$ cat src/rtl/apuf_eval.sv
// Arbiter-PUF evaluation: challenge-steered swap chain, arbiter flop,
// 2-FF synchroniser and a majority-voting evaluation controller.
// Ports:
//   clk, rst_n     clock, async active-low reset
//   start, chal    request strobe and challenge (captured in IDLE)
//   arb_ext        external raw arbiter bit (USE_EXT_ARB=1)
//   busy           high outside IDLE
//   resp_valid     one-cycle result pulse
//   resp           majority response
//   ones           count of evaluations that returned 1
//   stable         all evaluations agreed
module apuf_eval #(
  parameter int STAGES      = 64,
  parameter int EVALS       = 7,
  parameter int SETTLE      = 8,
  parameter int USE_EXT_ARB = 0,
  localparam int OW         = $clog2(EVALS + 1),
  localparam int CW         = $clog2(SETTLE)
) (
  input  logic              clk,
  input  logic              rst_n,
  input  logic              start,
  input  logic [STAGES-1:0] chal,
  input  logic              arb_ext,
  output logic              busy,
  output logic              resp_valid,
  output logic              resp,
  output logic [OW-1:0]     ones,
  output logic              stable
);

  typedef enum logic [2:0] {
    IDLE,
    DISCHARGE,
    LAUNCH,
    SAMPLE,
    DONE
  } state_t;

  state_t            state_q;
  logic [STAGES-1:0] chal_q;
  logic              launch_q;
  logic [CW-1:0]     cnt_q;
  logic [7:0]        ecnt_q;
  logic [OW-1:0]     acc_q;
  logic              busy_q;
  logic              resp_valid_q;
  logic              resp_q;
  logic [OW-1:0]     ones_q;
  logic              stable_q;
  logic [1:0]        sync_q;
  logic              arb_q;

  // Race paths: index 0 is the shared launch point.
  (* keep = "true", dont_touch = "true" *)
  logic [STAGES:0]   top_w;
  (* keep = "true", dont_touch = "true" *)
  logic [STAGES:0]   bot_w;

  assign top_w[0] = launch_q;
  assign bot_w[0] = launch_q;

  for (genvar i = 0; i < STAGES; i++) begin : g_stage
    // One dual-output LUT per stage: straight when 0, crossed when 1.
    assign top_w[i+1] = chal_q[i] ? bot_w[i] : top_w[i];
    assign bot_w[i+1] = chal_q[i] ? top_w[i] : bot_w[i];
  end

  // Top arriving before the bottom edge captures 1.
  always_ff @(posedge bot_w[STAGES] or negedge launch_q) begin
    if (!launch_q) arb_q <= 1'b0;
    else           arb_q <= top_w[STAGES];
  end

  logic raw;
  assign raw = (USE_EXT_ARB != 0) ? arb_ext : arb_q;

  always_ff @(posedge clk or negedge rst_n) begin
    if (!rst_n) sync_q <= 2'b00;
    else        sync_q <= {sync_q[0], raw};
  end

  logic          cnt_last;
  logic [OW-1:0] acc_nx;
  logic [7:0]    ecnt_nx;

  assign cnt_last = (cnt_q == CW'(SETTLE - 1));
  assign acc_nx   = acc_q + OW'(sync_q[1]);
  assign ecnt_nx  = ecnt_q + 8'd1;

  always_ff @(posedge clk or negedge rst_n) begin
    if (!rst_n) begin
      state_q      <= IDLE;
      chal_q       <= '0;
      launch_q     <= 1'b0;
      cnt_q        <= '0;
      ecnt_q       <= '0;
      acc_q        <= '0;
      busy_q       <= 1'b0;
      resp_valid_q <= 1'b0;
      resp_q       <= 1'b0;
      ones_q       <= '0;
      stable_q     <= 1'b0;
    end else begin
      resp_valid_q <= 1'b0;
      unique case (state_q)
        IDLE: begin
          if (start) begin
            chal_q   <= chal;
            acc_q    <= '0;
            ecnt_q   <= '0;
            cnt_q    <= '0;
            launch_q <= 1'b0;
            busy_q   <= 1'b1;
            state_q  <= DISCHARGE;
          end
        end
        DISCHARGE: begin
          if (cnt_last) begin
            cnt_q    <= '0;
            launch_q <= 1'b1;
            state_q  <= LAUNCH;
          end else begin
            cnt_q <= cnt_q + CW'(1);
          end
        end
        LAUNCH: begin
          if (cnt_last) begin
            cnt_q   <= '0;
            state_q <= SAMPLE;
          end else begin
            cnt_q <= cnt_q + CW'(1);
          end
        end
        SAMPLE: begin
          if (cnt_q == '0) begin
            cnt_q <= CW'(1);
          end else begin
            cnt_q    <= '0;
            acc_q    <= acc_nx;
            ecnt_q   <= ecnt_nx;
            launch_q <= 1'b0;
            if (ecnt_nx == 8'(EVALS)) begin
              // Results are visible during DONE, alongside the pulse.
              ones_q       <= acc_nx;
              resp_q       <= (acc_nx > OW'(EVALS / 2));
              stable_q     <= (acc_nx == '0) ||
                              (acc_nx == OW'(EVALS));
              resp_valid_q <= 1'b1;
              state_q      <= DONE;
            end else begin
              state_q <= DISCHARGE;
            end
          end
        end
        DONE: begin
          busy_q  <= 1'b0;
          state_q <= IDLE;
        end
        default: state_q <= IDLE;
      endcase
    end
  end

  assign busy       = busy_q;
  assign resp_valid = resp_valid_q;
  assign resp       = resp_q;
  assign ones       = ones_q;
  assign stable     = stable_q;

endmodule

$ cat config.mk
export PLATFORM = asap7
export DESIGN_NAME = apuf_eval
export DESIGN_NICKNAME = d
export VERILOG_FILES = /design/src/rtl/apuf_eval.sv
export SDC_FILE = /design/constraint.sdc
export NUM_CORES = 1
export LEC_CHECK = 0
export ABC_AREA = 1
export BUFFER_PORTS_ARGS = -buffer_cell BUFx2_ASAP7_75t_R
export CORE_UTILIZATION = 48
export CORNER = WC
export CTS_CLUSTER_DIAMETER = 5
export CTS_CLUSTER_SIZE = 14
export DETAILED_ROUTE_END_ITERATION = 12
export PLACE_DENSITY = 0.82
export SKIP_CTS_REPAIR_TIMING = 1
export SYNTH_ARGS = -nofsm -noshare
export SYNTH_HDL_FRONTEND = slang
export SYNTH_SLANG_ARGS = --single-unit
$ cat constraint.sdc
# times in ps, capacitances in fF
create_clock -name clk -period 390 [get_ports clk]
set_input_delay 78 -clock clk [delete_from_list [all_inputs] [get_ports clk]]
set_output_delay 78 -clock clk [all_outputs]
set_load 2 [all_outputs]
==> reports/qor.yml <==
rsz0062_at_grt: "yes"
hold_class: "in -> async"
cp.required_ps: 442
violations: "setup timing"
final-max-slew-violation-count: 0
clock_path_buffers: 2
drive_above_1_share_pct: 34.14
portBuffers: 9
routed_via_density: 5.385
finalWorstSetupSlack_ps: -18.72
finalHoldViolCount: 0
die_x_um: 9.003
stdcell_count: 299
clk_latency_ps: 78
syn_area_per_cell_um2: 0.1377
vias: 1610
yosysWarningCount: 9
cp_cell_sequence: "NOR2x1 -> INVx1 -> OAI21x1 -> NAND2x1 -> NAND2x1 -> NOR2x1 -> NAND2x2 -> OAI21x1 -> NAND2x1"
post-route-period-util_pct: 104.8
gr-total-overflow: 0
rows: 25
dp_hpwl_um: 298.4
vdd_ir_drop_max_mv: 0.9766
leakagePower_nw: 422.8
untimed_endpoints: 2
status: "finished, violations left"
wl_m3_um: 219
core_area_um2: 47.02
end_kind: "flop"
p_per_area_mw_per_mm2: 2419
antenna_left: 0
skew_ps: 9.168
grt_pass1_vias: 1517
cts_root_buffer: "BUFx2"
arrival_ps: 461
critPathSlowestCell: "DFFASRHQNx1"
unclocked_regs: 1
m2_length_um: 141
crit_fanout: 5
finalSetupViolations: 18
m4WireLength_um: 21
clk_pin_slew_ps: 72
place_ws_ps: -18.39
htreeDepth: 1
ios: 75
die_h_um: 9.003
antenna-diode-count: 0
syn_inst: 171
max_stage_delay_ps: 128
cts_buffers: 3
maxCapViolations: 0
synth_area_um2: 23.55
grt_start_max_net_pins: 27
cts_tree: "built"
grt_pass1_wl_um: 642
max_freq_ghz: 2.447
critPathKind: "reg -> reg"
startpoint_type: "flop"
syn2layout_area_growth_pct: 29.66
fillers: 239
slew_headroom_pct: 44.43
reg2reg_depth: 9
fin_crit_ps: 408.7
tightest_slew_ps: 177.8
drc_errors: 0
routedWlPerCell_um: 1.321
first_pass_iters: 2
wl_um: 395
start_util_pct: 50.08
gp_congestion: 0.5074
final_nets: 318
die_area_um2: 81.05
crit_top_cell: "NAND2x1"
drt_iter0_drc: 7
track_usage_pct: 6.316
dp_cells: 284
worst paths after layout:
check	startpoint	end	slack (ps)
min in group clk	sync_q[0]	sync_q[1]	67
worst max register to register	ecnt_q[5]	resp	-19
worst min-delay path	rst_n	state_q[2]	14
max in group asynchronous	rst_n	ecnt_q[4]	325
worst min register to register	sync_q[0]	sync_q[1]	67
worst max-delay path	ecnt_q[5]	resp	-19
registers in the layout (all words and copies together) (netlist names):
| name | count |
|---|---|
| resp | 1 |
| cnt_q | 3 |
| arb_q | 1 |
| sync_q | 2 |
| ones | 2 |
| state_q | 3 |
| busy | 1 |
| acc_q | 3 |
| stable | 1 |
| ecnt_q | 8 |
| resp_valid | 1 |
| launch_q | 1 |
layout by cell type (no fill, tap or decap), types with 2 or more instances in the layout:
cell,n
NOR2x1,17
AO21x1,7
OA21x2,6
OAI21x1,13
NOR3x1,4
AOI21x1,4
NOR2x2,2
XOR2x2,3
INVx1,31
BUFx6f,3
TIEHIx1,27
NAND2x2,5
OR3x1,3
AND2x2,5
NAND2x1,17
BUFx2,44
NAND3x1,4
INVx3,3
AND3x1,3
DFFASRHQNx1,27
OAI22x1,5
AND2x4,2
BUFx3,7
critical path: cells and delay by family (launching register included):
family / cells / cell delay [ps]
AND/OR/NAND/NOR: 6 / 190
flip-flops: 1 / 128
AO/OA/AOI/OAI: 2 / 42
buffers and inverters: 1 / 22
area by class of cell:
cell class,instances,area (um2),share of cell area [%]
Tie cell,27,1.181,3.868
Multi-Input combinational cell,104,11.52,37.73
Inverter,36,1.808,5.922
Sequential cell,27,10.24,33.52
Clock inverter,1,0.07290,0.2388
Clock buffer,3,0.2187,0.7163
Timing Repair Buffer,51,4.039,13.23
Tap cell,50,1.458,4.776
routing by layer:
metal  GRT usage, %  vias up  part of all wire [%]
M1                -      662                     -
M2            13.54      884                    36
M3            13.80       49                    55
M4            1.302       15                   5.3
M5            1.908        0                   3.0
M6                0        0                     0
M7                0        -                     0
per-stage QoR:
stage | hold WS, ps | TNS (ps) | power (mW) | cell area, um2 | utilization, %
after global placement | 67.78 | -57.60 | 0.04859 | 28.85 | 61.36
after CTS | 19.11 | -262.4 | 0.07435 | 29.15 | 61.98
after floorplan | 49.75 | -529.8 | 0.04708 | 24.80 | -
after detailed placement | 69.06 | -125.5 | 0.04861 | 28.85 | 61.36
after global routing | 16.80 | -485.7 | 0.07652 | 30.53 | 64.93
final | 14.48 | -209.6 | 0.07387 | 30.53 | 64.93
report_power, final:
part | internal, mW | leakage [nW] | switching (mW)
clock network | 0.00722 | 3.89 | 0.0193
logic | 0.000214 | 351 | 0.00272
registers | 0.0440 | 68.4 | 0
total | 0.0514 | 423 | 0.0221
(Power assumes the default switching activity.)
